`config.mk`:
```
export PLATFORM = ihp-sg13g2
export DESIGN_NAME = int_dispatch_ctrl_flat
export DESIGN_NICKNAME = d
export VERILOG_FILES = /design/src/rtl/int_dispatch_ctrl_if.sv /design/src/rtl/int_dispatch_ctrl.sv /design/src/flat_wrapper.sv
export SDC_FILE = /design/constraint.sdc
export NUM_CORES = 1
export LEC_CHECK = 0
export ABC_AREA = 1
export BUFFER_PORTS_ARGS = -buffer_cell sg13g2_buf_4
export CORE_MARGIN = 25
export CORE_UTILIZATION = 55
export CTS_CLUSTER_SIZE = 4
export DETAILED_ROUTE_END_ITERATION = 8
export PLACE_DENSITY = 0.86
export SLEW_MARGIN = 20
export SYNTH_ARGS = -nofsm -noshare
export SYNTH_HDL_FRONTEND = slang
export SYNTH_SLANG_ARGS = --single-unit
```
`constraint.sdc`:
```
create_clock -name clock -period 1.75 [get_ports clock]
set_input_delay 0.175 -clock clock [delete_from_list [all_inputs] [get_ports clock]]
set_output_delay 0.175 -clock clock [all_outputs]
set_load 0.05 [all_outputs]
```
`src/rtl/int_dispatch_ctrl_if.sv`:
```
// Signal bundle between the interrupt dispatch controller and the peripherals / core control path.
// All request inputs are single-cycle pulses sampled on the rising clock edge; there is no back-pressure.
interface int_dispatch_ctrl_if #(
    parameter int NUM_IRQ = 5
);
    logic [NUM_IRQ-1:0] irq_pulse;
    logic               if_wr;
    logic [NUM_IRQ-1:0] if_wdata;
    logic               ie_wr;
    logic [NUM_IRQ-1:0] ie_wdata;
    logic               ei;
    logic               di;
    logic               reti;
    logic               instr_boundary;

    logic [NUM_IRQ-1:0] if_q;
    logic [NUM_IRQ-1:0] ie_q;
    logic               ime;
    logic               int_pending;
    logic               dispatch_busy;
    logic               push_hi;
    logic               push_lo;
    logic [2:0]         pc_sel;
    logic [2:0]         int_pc_in;
    logic [2:0]         dbg_state;

    modport master (
        output irq_pulse, if_wr, if_wdata, ie_wr, ie_wdata, ei, di, reti, instr_boundary,
        input  if_q, ie_q, ime, int_pending, dispatch_busy, push_hi, push_lo, pc_sel,
               int_pc_in, dbg_state
    );

    modport slave (
        input  irq_pulse, if_wr, if_wdata, ie_wr, ie_wdata, ei, di, reti, instr_boundary,
        output if_q, ie_q, ime, int_pending, dispatch_busy, push_hi, push_lo, pc_sel,
               int_pc_in, dbg_state
    );
endinterface

```
`src/rtl/int_dispatch_ctrl.sv`:
```
// Interrupt controller (IF/IE/IME) and fixed-length dispatch sequencer driving the stack path and pc_mod.
// Define INT_DISPATCH_CANCEL_EN to re-pick the vector in PUSH_LO and jump to 0x0000 if nothing is left pending.
module int_dispatch_ctrl #(
    parameter int NUM_IRQ       = 5,
    parameter int DISPATCH_WAIT = 2
) (
    input logic clock,
    input logic reset,
    int_dispatch_ctrl_if.slave bus
);

    typedef enum logic [2:0] {
        S_IDLE    = 3'd0,
        S_WAIT    = 3'd1,
        S_PUSH_HI = 3'd2,
        S_PUSH_LO = 3'd3,
        S_LOAD    = 3'd4
    } state_t;

    function automatic logic [2:0] lowest_set(input logic [NUM_IRQ-1:0] v);
        lowest_set = 3'd0;
        for (int i = NUM_IRQ - 1; i >= 0; i--) begin
            if (v[i]) lowest_set = 3'(i);
        end
    endfunction

    state_t             state_q, state_d;
    logic [1:0]         wait_q, wait_d;
    logic [2:0]         idx_q, idx_d;
    logic               cancel_q, cancel_d;
    logic [NUM_IRQ-1:0] if_r, if_d;
    logic [NUM_IRQ-1:0] ie_r, ie_d;
    logic               ime_r, ime_d;
    logic               eip_q, eip_d;
    logic [NUM_IRQ-1:0] clr;
    logic [NUM_IRQ-1:0] pending;
    logic               take;

    logic       busy_q, busy_d;
    logic       push_hi_q, push_hi_d;
    logic       push_lo_q, push_lo_d;
    logic [2:0] pc_sel_q, pc_sel_d;
    logic [2:0] int_pc_in_q, int_pc_in_d;

    assign pending = if_r & ie_r;
    assign take    = (state_q == S_IDLE) && bus.instr_boundary && ime_r && (|pending);

    always_comb begin
        state_d  = state_q;
        wait_d   = wait_q;
        idx_d    = idx_q;
        cancel_d = cancel_q;
        ie_d     = bus.ie_wr ? bus.ie_wdata : ie_r;
        ime_d    = ime_r;
        eip_d    = eip_q;
        clr      = '0;

        case (state_q)
            S_IDLE: begin
                // di dominates; the take decision below still sees the old IME
                if (bus.di) begin
                    ime_d = 1'b0;
                    eip_d = 1'b0;
                end else begin
                    if (bus.instr_boundary && eip_q) begin
                        ime_d = 1'b1;
                        eip_d = 1'b0;
                    end
                    if (bus.reti) ime_d = 1'b1;
                    if (bus.ei)   eip_d = 1'b1;
                end
                if (take) begin
                    idx_d    = lowest_set(pending);
                    cancel_d = 1'b0;
                    ime_d    = 1'b0;
                    if (DISPATCH_WAIT == 0) begin
                        state_d = S_PUSH_HI;
                    end else begin
                        state_d = S_WAIT;
                        wait_d  = 2'(DISPATCH_WAIT - 1);
                    end
                end
            end
            S_WAIT: begin
                if (wait_q == 2'd0) state_d = S_PUSH_HI;
                else                wait_d  = wait_q - 2'd1;
            end
            S_PUSH_HI: state_d = S_PUSH_LO;
            S_PUSH_LO: begin
                state_d = S_LOAD;
`ifdef INT_DISPATCH_CANCEL_EN
                idx_d    = lowest_set(pending);
                cancel_d = ~(|pending);
`else
                idx_d    = idx_q;
                cancel_d = 1'b0;
`endif
            end
            S_LOAD: begin
                state_d = S_IDLE;
                if (!cancel_q) begin
                    for (int i = 0; i < NUM_IRQ; i++) begin
                        if (idx_q == 3'(i)) clr[i] = 1'b1;
                    end
                end
            end
            default: state_d = S_IDLE;
        endcase

        // A fresh pulse on the bit being acknowledged wins over the clear
        if_d = ((bus.if_wr ? bus.if_wdata : if_r) & ~clr) | bus.irq_pulse;

        busy_d      = (state_d != S_IDLE);
        push_hi_d   = (state_d == S_PUSH_HI);
        push_lo_d   = (state_d == S_PUSH_LO);
        pc_sel_d    = (state_d == S_LOAD) ? (cancel_d ? 3'd4 : 3'd3) : 3'd0;
        int_pc_in_d = (state_d == S_LOAD && !cancel_d) ? idx_d : 3'd0;
    end

    always_ff @(posedge clock) begin
        if (reset) begin
            state_q     <= S_IDLE;
            wait_q      <= 2'd0;
            idx_q       <= 3'd0;
            cancel_q    <= 1'b0;
            if_r        <= '0;
            ie_r        <= '0;
            ime_r       <= 1'b0;
            eip_q       <= 1'b0;
            busy_q      <= 1'b0;
            push_hi_q   <= 1'b0;
            push_lo_q   <= 1'b0;
            pc_sel_q    <= 3'd0;
            int_pc_in_q <= 3'd0;
        end else begin
            state_q     <= state_d;
            wait_q      <= wait_d;
            idx_q       <= idx_d;
            cancel_q    <= cancel_d;
            if_r        <= if_d;
            ie_r        <= ie_d;
            ime_r       <= ime_d;
            eip_q       <= eip_d;
            busy_q      <= busy_d;
            push_hi_q   <= push_hi_d;
            push_lo_q   <= push_lo_d;
            pc_sel_q    <= pc_sel_d;
            int_pc_in_q <= int_pc_in_d;
        end
    end

    assign bus.if_q          = if_r;
    assign bus.ie_q          = ie_r;
    assign bus.ime           = ime_r;
    assign bus.int_pending   = |pending;
    assign bus.dispatch_busy = busy_q;
    assign bus.push_hi       = push_hi_q;
    assign bus.push_lo       = push_lo_q;
    assign bus.pc_sel        = pc_sel_q;
    assign bus.int_pc_in     = int_pc_in_q;
    assign bus.dbg_state     = state_q;

endmodule
```
`src/flat_wrapper.sv`:
```
// flat-port wrapper written by rule: the top's interface ports become plain ports
module int_dispatch_ctrl_flat 
#(
    parameter int NUM_IRQ       = 5,
    parameter int DISPATCH_WAIT = 2
)
  (clock, reset, bus_irq_pulse, bus_if_wr, bus_if_wdata, bus_ie_wr, bus_ie_wdata, bus_ei, bus_di, bus_reti, bus_instr_boundary, bus_if_q, bus_ie_q, bus_ime, bus_int_pending, bus_dispatch_busy, bus_push_hi, bus_push_lo, bus_pc_sel, bus_int_pc_in, bus_dbg_state);
  int_dispatch_ctrl_if #(.NUM_IRQ(NUM_IRQ)) bus_i ();
  input logic clock;
  input logic reset;
  input wire logic [$bits(bus_i.irq_pulse)-1:0] bus_irq_pulse;
  input wire logic [$bits(bus_i.if_wr)-1:0] bus_if_wr;
  input wire logic [$bits(bus_i.if_wdata)-1:0] bus_if_wdata;
  input wire logic [$bits(bus_i.ie_wr)-1:0] bus_ie_wr;
  input wire logic [$bits(bus_i.ie_wdata)-1:0] bus_ie_wdata;
  input wire logic [$bits(bus_i.ei)-1:0] bus_ei;
  input wire logic [$bits(bus_i.di)-1:0] bus_di;
  input wire logic [$bits(bus_i.reti)-1:0] bus_reti;
  input wire logic [$bits(bus_i.instr_boundary)-1:0] bus_instr_boundary;
  output wire logic [$bits(bus_i.if_q)-1:0] bus_if_q;
  output wire logic [$bits(bus_i.ie_q)-1:0] bus_ie_q;
  output wire logic [$bits(bus_i.ime)-1:0] bus_ime;
  output wire logic [$bits(bus_i.int_pending)-1:0] bus_int_pending;
  output wire logic [$bits(bus_i.dispatch_busy)-1:0] bus_dispatch_busy;
  output wire logic [$bits(bus_i.push_hi)-1:0] bus_push_hi;
  output wire logic [$bits(bus_i.push_lo)-1:0] bus_push_lo;
  output wire logic [$bits(bus_i.pc_sel)-1:0] bus_pc_sel;
  output wire logic [$bits(bus_i.int_pc_in)-1:0] bus_int_pc_in;
  output wire logic [$bits(bus_i.dbg_state)-1:0] bus_dbg_state;
  assign bus_i.irq_pulse = bus_irq_pulse;
  assign bus_i.if_wr = bus_if_wr;
  assign bus_i.if_wdata = bus_if_wdata;
  assign bus_i.ie_wr = bus_ie_wr;
  assign bus_i.ie_wdata = bus_ie_wdata;
  assign bus_i.ei = bus_ei;
  assign bus_i.di = bus_di;
  assign bus_i.reti = bus_reti;
  assign bus_i.instr_boundary = bus_instr_boundary;
  assign bus_if_q = bus_i.if_q;
  assign bus_ie_q = bus_i.ie_q;
  assign bus_ime = bus_i.ime;
  assign bus_int_pending = bus_i.int_pending;
  assign bus_dispatch_busy = bus_i.dispatch_busy;
  assign bus_push_hi = bus_i.push_hi;
  assign bus_push_lo = bus_i.push_lo;
  assign bus_pc_sel = bus_i.pc_sel;
  assign bus_int_pc_in = bus_i.int_pc_in;
  assign bus_dbg_state = bus_i.dbg_state;
  int_dispatch_ctrl #(.NUM_IRQ(NUM_IRQ), .DISPATCH_WAIT(DISPATCH_WAIT)) u_core (.clock(clock), .reset(reset), .bus(bus_i));
endmodule
```
==> metrics.md, run 1 <==
| Metric | Value |
|---|---|
| Fraction of layout instances using a drive strength above 1 | `28.0%` |
| I/O pin count | `47` |
| Syn-to-layout area delta | `39.1%` |
| Static Leak | `74.6 nW` |
| Kind of launch point of the worst setup path | `flop` |
| Crit path time final | `1.13 ns` |
| Most common library cell in the layout ignoring fill and taps | `sg13g2_buf_4` |
| Later-pin clock latency in the skew report | `0.24 ns` |
| Effective utilization at floorplan | `58.1%` |
| Fraction of Metal3 tracks used by global routing | `7.72%` |
| Worst slew margin | `90.0%` |
| Crit Path Category | `flop to output port` |
| Count of standard-cell rows | `17` |
| CTS Hold Buffers Added | `0` |
| Fin. max-slew vios | `0` |
| Basic-gate share of the synthesized area counting and, or, nand and nor cells | `17.4%` |
| Number of global-route vias before repair | `1,235` |
| Path class of the lowest-slack min-delay path | `input pin to flop` |
| Placed insts | `227` |
| Sum of negative setup slack | `0 ns` |
| Number of library cell types mapped by synthesis | `21` |
| Number of nets with antenna violations after detailed routing | `0` |
| Metal2 track demand over resource | `17.4%` |
| Max-fanout violation count | `0` |
| Final hold vios | `0` |
| Via/cell ratio | `5.35` |
| Total routed wirelength | `5550 um` |
| Routed vias | `1,278` |
| Buffers on Ports | `46` |
| DIE WIDTH | `117 um` |
| Clock transition at path regs | `0.05 ns` |
| Clock skew after layout | `0.00963 ns` |
| Cell area after synthesis | `2470 um2` |
| Setup repair bufs after CTS | `0` |
| Upper clock frequency limit | `0.887 GHz` |
| Setup repair after global routing missed its margin | `no` |
| Worst endpoint data arrival time | `0.95 ns` |
| Starting DRT DRC Count | `71` |
| Tap cell instance count | `0` |
| DRC violations left | `0` |
| Clock Sink Count | `29` |
| Synthesized instance count | `153` |
| H-tree lvl count | `3` |
| Combinational family with the most area after synthesis | `simple AND/OR/NAND/NOR gates` |
| Cells on Worst Hold Path | `2` |
| Final worst-path cycle share | `64.5%` |
| Pin count of the biggest net entering global routing | `9` |
| Area fraction in compound gates after synthesis | `13.3%` |
| Top library cells by usage in the layout, fill and taps aside | `sg13g2_buf_4 (46), sg13g2_dfrbpq_1 (29), sg13g2_tiehi (29)` |
| Worst setup EP type | `output port` |
| Vertical extent of the die | `117 um` |
| CTS resizes | `0` |
| Last weighted congestion value of the routability-driven placer | `0.520` |
| Metal4 track demand over resource | `0%` |
| Least-Margin Pin Slew | `0.252 ns` |
| Total global-route track usage | `5.97%` |
| Reg2Reg Depth | `6` |
| Max Fanout on Critical Path | `3` |
| TritonCTS clock tree | `done` |
| Setup violations, final | `0` |
| Post-synthesis register bit count | `29` |
| Length of the first detailed-routing pass in iterations | `4` |
| Final global-route overflow total | `0` |
| Status | `complete, no violations` |
| Number of antenna violations at the first check in global routing | `0` |
| Final layout net count | `261` |
| Portion of the post-synthesis area used by sequential elements | `57.4%` |
| Power per cell area | `394 nW/um2` |
| Area of the placeable core | `4260 um2` |
| Post-route design area | `3440 um2` |
| DR WL/cell | `23.2 um` |
| Count of non-filler cells in the finished layout | `239` |
| Post-DP HPWL | `4620 um` |
| Area of placed instances | `3350 um2` |
| Multiplexer area fraction after synthesis | `3.67%` |
| Final Total Pwr | `1.36 mW` |
| Number of antenna diodes | `0` |
| Cell at the root of the clock tree | `sg13g2_buf_2` |
| Most Used Layer, Global Route | `Metal2` |
| IR drop worst, VDD | `3.82 mV` |
| Max capacitance violation total | `0` |
| Post-Syn Area per Cell | `16.2 um2` |
| Wire length of the first global-routing pass | `8600 um` |
| Overall die area | `13,700 um2` |
| Total of warnings raised by yosys | `1` |
| Data required time at the worst endpoint | `1.57 ns` |
| Area share of xor/xnor cells in the synthesized design | `0%` |
| Longest Clk Path Bufs | `2` |
| CTS Buf Count | `9` |
[per-stage QoR]
step	util, %	hold slack (ns)	setup slack, ns
final	80.9	0.0795	0.622
after global routing	80.9	0.0605	0.530
after CTS	80.9	0.0705	0.640
after detailed placement	78.6	0.270	0.754
after global placement	78.6	0.272	0.811
after floorplan	-	0.259	0.643
[area by class of cell]
cell class                 instances  area, um2
sequential                        29       1420
clock buffer                       9       81.6
fill                             183        813
multi-input combinational         92        851
timing repair buffer              50        697
tie                               30        218
clock inverter                     3       16.3
inverter                          26        160
[power by group]
part | switching, mW | internal [mW] | total [mW]
Sequential | 0.0145 | 0.920 | 0.934
Combinational | 0.0988 | 0.0693 | 0.168
Clock | 0.147 | 0.105 | 0.253
Total | 0.261 | 1.09 | 1.36
[per-layer routing]
layer	part of all wire (%)	routed length, um
Metal5	0.054	3
Metal4	5.9	325
Metal3	37	2060
Metal2	57	3160
[synthesized netlist by cell type]
master,instances,share of area [%]
sg13g2_a21oi_1,21,7.7
sg13g2_a22oi_1,1,0.44
sg13g2_and2_1,1,0.37
sg13g2_buf_1,4,1.2
sg13g2_dfrbpq_1,29,57
sg13g2_inv_1,22,4.8
sg13g2_inv_2,1,0.29
sg13g2_inv_4,3,1.3
sg13g2_mux2_1,5,3.7
sg13g2_nand2_1,19,5.6
sg13g2_nand2_2,4,1.8
sg13g2_nand2b_2,1,0.59
sg13g2_nand3_1,6,2.2
sg13g2_nand4_1,1,0.44
sg13g2_nor2_1,9,2.6
sg13g2_nor2_2,3,1.3
sg13g2_nor2b_1,1,0.37
sg13g2_nor3_1,6,2.2
sg13g2_o21ai_1,14,5.1
sg13g2_tiehi,1,0.29
sg13g2_tielo,1,0.29
[state kept, by name, summed over array words and instances, names as in the netlist, 2 cells and up]
register,flops
u_core.bus.int_pc_in,3
u_core.bus.ie_q,5
u_core.bus.pc_sel,2
u_core.bus.dbg_state,3
u_core.wait_q,2
u_core.idx_q,3
u_core.bus.if_q,5
[cell families (layout without fill, tap and decap cells)]
| logic type | count (synthesis) | count (layout) |
|---|---|---|
| AND/OR/NAND/NOR | 51 | 51 |
| AO/OA/AOI/OAI | 36 | 36 |
| multiplexers | 5 | 5 |
| buffers and inverters | 30 | 88 |
| other | 2 | 30 |
| flip-flops | 29 | 29 |
[final timing paths]
check	to	slack (ns)	startpoint
setup / recovery	bus_int_pending	0.62	u_core.bus.ie_q[3]$_SDFFE_PP0P_
hold / removal	u_core.bus.dbg_state[1]$_SDFF_PP0_	0.08	reset
setup reg to reg	u_core.bus.int_pc_in[1]$_SDFF_PP0_	0.70	u_core.bus.dbg_state[2]$_SDFF_PP0_
hold reg to reg	u_core.cancel_q$_SDFF_PP0_	0.28	u_core.cancel_q$_SDFF_PP0_
[worst max-delay path, stage by stage (launching register included)]
cell and delay, ns:
sg13g2_dfrbpq_1 0.21, sg13g2_nand2_1 0.07, sg13g2_nand2_1 0.08, sg13g2_nor2_1 0.13, sg13g2_nand2_2 0.11, sg13g2_buf_4 0.13
(Power assumes the default switching activity.)
==> run 2, diff against run 1 <==
CORE_UTILIZATION = 51   (was 55)
PLACE_DENSITY = 0.81   (was 0.86)
clock period = 1.2 ns   (was 1.75 ns; I/O delays follow)
==> run 2 against run 1 <==
First-iteration DRC count up 5.6%. Clock-buffer cell count unchanged. Largest cell class unchanged. Register-to-register slack worse by 0.53 ns. Worst hold slack worse by 0.049 ns. Clock power up 44%. Clock skew down 0.0014 ns. Die area up 4.5%. Non-clock buffer count unchanged. Global-route usage down 0.55 points. Routed wire length down 6.7%. Final area unchanged.
==> metrics.md, run 2 (synthesis results as in run 1) <==
| Metric | Value |
|---|---|
| Cells on Worst Hold Path | `2` |
| Cell-internal power | `1.60 mW` |
| Placed insts | `227` |
| Final worst-path cycle share | `87.1%` |
| Cell at the root of the clock tree | `sg13g2_buf_2` |
| DRC violations left | `0` |
| Max capacitance violation total | `0` |
| Clock network fraction of total power | `18.5%` |
| Pin count of the biggest net entering global routing | `9` |
| Setup repair bufs after CTS | `0` |
| Buffers on Ports | `46` |
| Post-route design area | `3440 um2` |
| DR WL/cell | `21.7 um` |
| Least-Margin Pin Slew | `0.211 ns` |
| Final hold vios | `0` |
| Total global-route track usage | `5.42%` |
| Crit Path Category | `flop to output port` |
| CTS Buf Count | `9` |
| Number of antenna diodes | `0` |
| Worst stage delay on the critical path | `0.21 ns` |
| I/O pin count | `47` |
| Setup violations, final | `0` |
| Share of power burned in registers | `69.3%` |
| Longest Clk Path Bufs | `2` |
| Path class of the lowest-slack min-delay path | `input pin to flop` |
| Vertical extent of the die | `120 um` |
| Post-DP HPWL | `4450 um` |
| Max-fanout violation count | `0` |
| Worst slew margin | `91.6%` |
| Effective utilization at floorplan | `52.6%` |
| Number of antenna violations at the first check in global routing | `0` |
| Fraction of layout instances using a drive strength above 1 | `28.0%` |
| Tap cell instance count | `0` |
| DIE WIDTH | `120 um` |
| Place WS | `0.210 ns` |
| Final design utilization | `73.2%` |
| Status | `complete, no violations` |
| Static Leak | `101 nW` |
| Post-route worst hold slack | `0.0302 ns` |
| Final layout net count | `261` |
| Top library cells by usage in the layout, fill and taps aside | `sg13g2_buf_4 (46), sg13g2_dfrbpq_1 (29), sg13g2_tiehi (29)` |
| Worst endpoint data arrival time | `0.93 ns` |
| Total routed wirelength | `5180 um` |
| CTS resizes | `0` |
| Later-pin clock latency in the skew report | `0.23 ns` |
| TritonCTS clock tree | `done` |
| Last weighted congestion value of the routability-driven placer | `0.580` |
| Final Total Pwr | `1.97 mW` |
| Setup repair after global routing missed its margin | `no` |
| Clock Sink Count | `29` |
| Crit path time final | `1.05 ns` |
| H-tree lvl count | `3` |
| Upper clock frequency limit | `0.956 GHz` |
| Worst setup EP type | `output port` |
| Clock skew after layout | `0.00826 ns` |
| Routed vias | `1,170` |
| Buffers plus inverters on the worst setup path | `1` |
| Most common library cell in the layout ignoring fill and taps | `sg13g2_buf_4` |
| Worst path setup slack after routing | `0.154 ns` |
| Clock transition at path regs | `0.05 ns` |
| Fill cell instance count of the final layout | `226` |
| Area of placed instances | `3350 um2` |
| Reg2Reg Depth | `6` |
| Length of the first detailed-routing pass in iterations | `4` |
| Count of non-filler cells in the finished layout | `239` |
| Starting DRT DRC Count | `75` |
| Max Fanout on Critical Path | `3` |
| Number of global-route vias before repair | `1,206` |
| Most repeated library cell on the critical path | `sg13g2_nand2_1` |
| Kind of launch point of the worst setup path | `flop` |
| Number of cells on the critical path | `5` |
| Combinational group share of total power | `12.2%` |
| Syn-to-layout area delta | `39.1%` |
| CTS Hold Buffers Added | `0` |
| Sum of negative setup slack | `0 ns` |
| Net switching power | `0.370 mW` |
| Final global-route overflow total | `0` |
| Number of nets with antenna violations after detailed routing | `0` |
| Overall die area | `14,300 um2` |
| Switching part of the total | `18.8%` |
| Area of combinational cells with multiple inputs | `851 um2` |
| Via/cell ratio | `4.90` |
| Data required time at the worst endpoint | `1.08 ns` |
| IR drop worst, VDD | `3.40 mV` |
| Fin. max-slew vios | `0` |
| Wire length of the first global-routing pass | `8040 um` |
| Storage element area | `1420 um2` |
| Power per cell area | `571 nW/um2` |
| Cell at the slowest stage of the critical path | `sg13g2_dfrbpq_1` |
| Count of standard-cell rows | `18` |
| Area of the placeable core | `4700 um2` |
| Ordered list of cells on the worst path | `nand2_1, nand2_1, nor2_1, nand2_2, buf_4` |
| Kind of cell adding the most delay to the critical path | `simple AND/OR/NAND/NOR gates` |
## run 2: layer usage
metal	wire length, um	vias to the layer above	track usage, %
Metal1	-	657	-
Metal2	3080	490	15.2
Metal3	1950	23	7.24
Metal4	144	0	0.265
Metal5	0	-	0
## run 2: worst reg2reg max path, stage by stage (launching register included)
cell	delay, ns
sg13g2_dfrbpq_1	0.25
sg13g2_inv_4	0.04
sg13g2_nand3_1	0.14
sg13g2_nor2_2	0.16
sg13g2_nand2_2	0.15
sg13g2_nand2_1	0.08
sg13g2_a21oi_1	0.08
## run 2: path summary, 6_finish.rpt
path                                                    startpoint                            endpoint  slack (ns)
worst max register to register  u_core.bus.dbg_state[1]$_SDFF_PP0_  u_core.bus.int_pc_in[0]$_SDFF_PP0_        0.17
worst min register to register          u_core.cancel_q$_SDFF_PP0_          u_core.cancel_q$_SDFF_PP0_        0.28
worst max-delay path                 u_core.bus.if_q[1]$_SDFF_PP0_                     bus_int_pending        0.15
worst min-delay path                                         reset  u_core.bus.dbg_state[1]$_SDFF_PP0_        0.03
## run 2: final cells by class
class	count	share of cell area [%]
inverter	26	4.64
timing repair buffer	50	20.2
clock inverter	3	0.474
clock buffer	9	2.37
multi-input combinational	92	24.7
tie	30	6.32
sequential	29	41.3
## run 2: power by group through the flow
stage | Combinational [mW] | Sequential [mW] | Clock, mW
final | 0.240 | 1.36 | 0.364
after global routing | 0.259 | 1.36 | 0.424
after CTS | 0.240 | 1.36 | 0.382
after detailed placement | 0.239 | 1.38 | 0
after global placement | 0.235 | 1.38 | 0
after floorplan | 0.0823 | 1.43 | 0
==> run 3, diff against run 2 <==
--- a/config.mk
+++ b/config.mk
@@ -13,3 +13,3 @@
 export DETAILED_ROUTE_END_ITERATION = 8
-export PLACE_DENSITY = 0.81
+export PLACE_DENSITY_LB_ADDON = 0.2
 export SLEW_MARGIN = 20
==> constraint.sdc (replaced) <==
create_clock -name clock -period 1.2 [get_ports clock]
set_input_delay 0.24 -clock clock [delete_from_list [all_inputs] [get_ports clock]]
set_output_delay 0.24 -clock clock [all_outputs]
set_load 0.05 [all_outputs]
==> run 3 against run 2 <==
Die area did not move. Sequential cell count stayed put. Fmax decreased by 6.2%. Combinational power hardly changed. Power up 0.68%. Routed wire length rose by 2.4%. Clock skew decreased by 0.0027 ns.
==> metrics.md, run 3 (synthesis results as in run 1) <==
| Metric | Value |
|---|---|
| Total routed wirelength | `5300 um` |
| Final worst-path cycle share | `92.9%` |
| Reg2Reg Depth | `7` |
| Crit Path Category | `flop to output port` |
| Count of standard-cell rows | `18` |
| Vertical extent of the die | `120 um` |
| Total global-route track usage | `5.47%` |
| Final design utilization | `73.6%` |
| CTS Buf Count | `9` |
| Crit path time final | `1.11 ns` |
| Final Total Pwr | `1.98 mW` |
| Routed vias | `1,219` |
| Worst slew margin | `91.5%` |
| Path class of the lowest-slack min-delay path | `input pin to flop` |
| Longest Clk Path Bufs | `2` |
| Post-DP HPWL | `4450 um` |
| Cells on Worst Hold Path | `2` |
| Kind of launch point of the worst setup path | `flop` |
| Fraction of layout instances using a drive strength above 1 | `30.5%` |
| Cell at the slowest stage of the critical path | `sg13g2_dfrbpq_2` |
| Area of the placeable core | `4700 um2` |
| Setup repair bufs after CTS | `0` |
| Max-fanout violation count | `0` |
| Switching part of the total | `19.2%` |
| Cell at the root of the clock tree | `sg13g2_buf_2` |
| Final hold vios | `0` |
| Combinational group share of total power | `12.3%` |
| Max capacitance violation total | `0` |
| Worst setup EP type | `output port` |
| Last weighted congestion value of the routability-driven placer | `0.495` |
| Number of antenna violations at the first check in global routing | `0` |
| Number of nets with antenna violations after detailed routing | `0` |
| Effective utilization at floorplan | `52.6%` |
| H-tree lvl count | `3` |
| DIE WIDTH | `120 um` |
| Clock skew after layout | `0.00555 ns` |
| Later-pin clock latency in the skew report | `0.24 ns` |
| Setup violations, final | `0` |
| Top library cells by usage in the layout, fill and taps aside | `sg13g2_buf_4 (46), sg13g2_tiehi (29), sg13g2_dfrbpq_1 (26)` |
| Routed Metal4 length | `218 um` |
| Data required time at the worst endpoint | `0.96 ns` |
| Net switching power | `0.380 mW` |
| Static Leak | `101 nW` |
| Post-route worst hold slack | `0.154 ns` |
| Final layout net count | `261` |
| Upper clock frequency limit | `0.897 GHz` |
| Wire length of the first global-routing pass | `8100 um` |
| Via/cell ratio | `5.10` |
| Number of global-route vias before repair | `1,179` |
| Starting DRT DRC Count | `98` |
| Ordered list of cells on the worst path | `nand2_1, nand2_1, nor2_2, nand2_2, buf_4` |
| Fin. max-slew vios | `0` |
| TritonCTS clock tree | `done` |
| Status | `complete, no violations` |
| Overall die area | `14,300 um2` |
| Wire length on Metal2 | `3070 um` |
| I/O pin count | `47` |
| Worst endpoint data arrival time | `0.87 ns` |
| CTS Hold Buffers Added | `0` |
| Worst reg2reg path endpoint | `u_core.wait_q[0]$_SDFFE_PP0P_` |
| DR WL/cell | `22.2 um` |
| Number of antenna diodes | `0` |
| Share of power burned in registers | `69.0%` |
| Most common library cell in the layout ignoring fill and taps | `sg13g2_buf_4` |
| Worst path setup slack after routing | `0.0851 ns` |
| Tap cell instance count | `0` |
| Beginning of the worst hold path | `bus_ie_wr` |
| Least-Margin Pin Slew | `0.213 ns` |
| Most repeated library cell on the critical path | `sg13g2_nand2_1` |
| Clock Sink Count | `29` |
| Length of the first detailed-routing pass in iterations | `4` |
| Setup repair after global routing missed its margin | `no` |
| Metal3 Routed Length | `2010 um` |
| Buffers on Ports | `46` |
| IR drop worst, VDD | `5.86 mV` |
| Max Fanout on Critical Path | `3` |
| Pin count of the biggest net entering global routing | `9` |
| Setup slack, reg-to-reg | `0.20 ns` |
| DRC violations left | `0` |
| Clock transition at path regs | `0.05 ns` |
| Cell-internal power | `1.60 mW` |
| Worst-case hold path end point | `u_core.bus.ie_q[2]$_SDFFE_PP0P_` |
| Syn-to-layout area delta | `39.8%` |
| Place WS | `0.227 ns` |
| Power per cell area | `572 nW/um2` |
| Final global-route overflow total | `0` |
| Worst stage delay on the critical path | `0.20 ns` |
| Sum of negative setup slack | `0 ns` |
| Source of the worst register-to-register timing path | `u_core.bus.dbg_state[1]$_SDFF_PP0_` |
| Clock network fraction of total power | `18.7%` |
==> run 3: cell types whose count changed in the layout (fill, tap and decap cells not counted) <==
cell / previous run / this run
sg13g2_dfrbpq_1: 29 / 26
sg13g2_dfrbpq_2: 0 / 3
sg13g2_nand2_1: 19 / 17
sg13g2_nand2_2: 4 / 6
sg13g2_nor2_1: 9 / 8
sg13g2_nor2_2: 3 / 4
==> run 3: power by group through the flow <==
stage                     registers [mW]  clock network (mW)  logic (mW)
after floorplan                     1.43                   0      0.0823
after global placement              1.38                   0       0.236
after detailed placement            1.38                   0       0.241
after CTS                           1.36               0.385       0.242
after global routing                1.37               0.436       0.262
final                               1.37               0.371       0.243
==> run 3: critical path: cells and delay by family (launching register included) <==
| family | cells | cell delay (ns) |
|---|---|---|
| DFF | 1 | 0.20 |
| and+or+nand+nor | 4 | 0.31 |
| buffers and inverters | 1 | 0.12 |
==> run 3: worst max-delay path by stage <==
| stage | from | end | slack, ns | cells past startpoint |
|---|---|---|---|---|
| 2_1_floorplan | u_core.bus.if_q[1]$_SDFF_PP0_ | u_core.wait_q[0]$_SDFFE_PP0P_ | 0.09 | 8 |
| 3_3_place_gp | u_core.bus.dbg_state[0]$_SDFF_PP0_ | u_core.bus.dbg_state[0]$_SDFF_PP0_ | 0.26 | 7 |
| 3_5_place_dp | u_core.bus.dbg_state[1]$_SDFF_PP0_ | u_core.wait_q[0]$_SDFFE_PP0P_ | 0.23 | 7 |
| 4_1_cts | u_core.bus.ie_q[3]$_SDFFE_PP0P_ | bus_int_pending | 0.03 | 5 |
| 5_1_grt | u_core.bus.if_q[0]$_SDFF_PP0_ | bus_int_pending | 0.008 | 5 |
| 6_report | u_core.bus.if_q[0]$_SDFF_PP0_ | bus_int_pending | 0.09 | 5 |
==> run 3: cell type report <==
type | count | area [um2]
clock buffers | 9 | 81.6
clock inverters | 3 | 16.3
fillers | 221 | 1240
inverters | 26 | 160
multi-input cells | 92 | 862
flip-flops and latches | 29 | 1430
tie cells | 30 | 218
repair buffers | 50 | 697
==> run 3: stage by stage <==
stage / area, um2 / cells
6_report: 3460 / 239
5_1_grt: 3460 / 239
4_1_cts: 3440 / 239
3_5_place_dp: 3350 / 227
3_3_place_gp: 3350 / 227
2_1_floorplan: 2680 / 181
==> run 3: per-layer routing <==
layer   track usage, %  vias up
Metal1               -      658
Metal2            15.4      516
Metal3            7.27       43
Metal4           0.265        2
Metal5               0        -
==> run 3: what timing repair did <==
| action | CTS | global route |
|---|---|---|
| hold endpoints to repair | 0 | 0 |
| endpoints found under the setup margin | 0 | 1 |
| resized for setup | 0 | 6 |
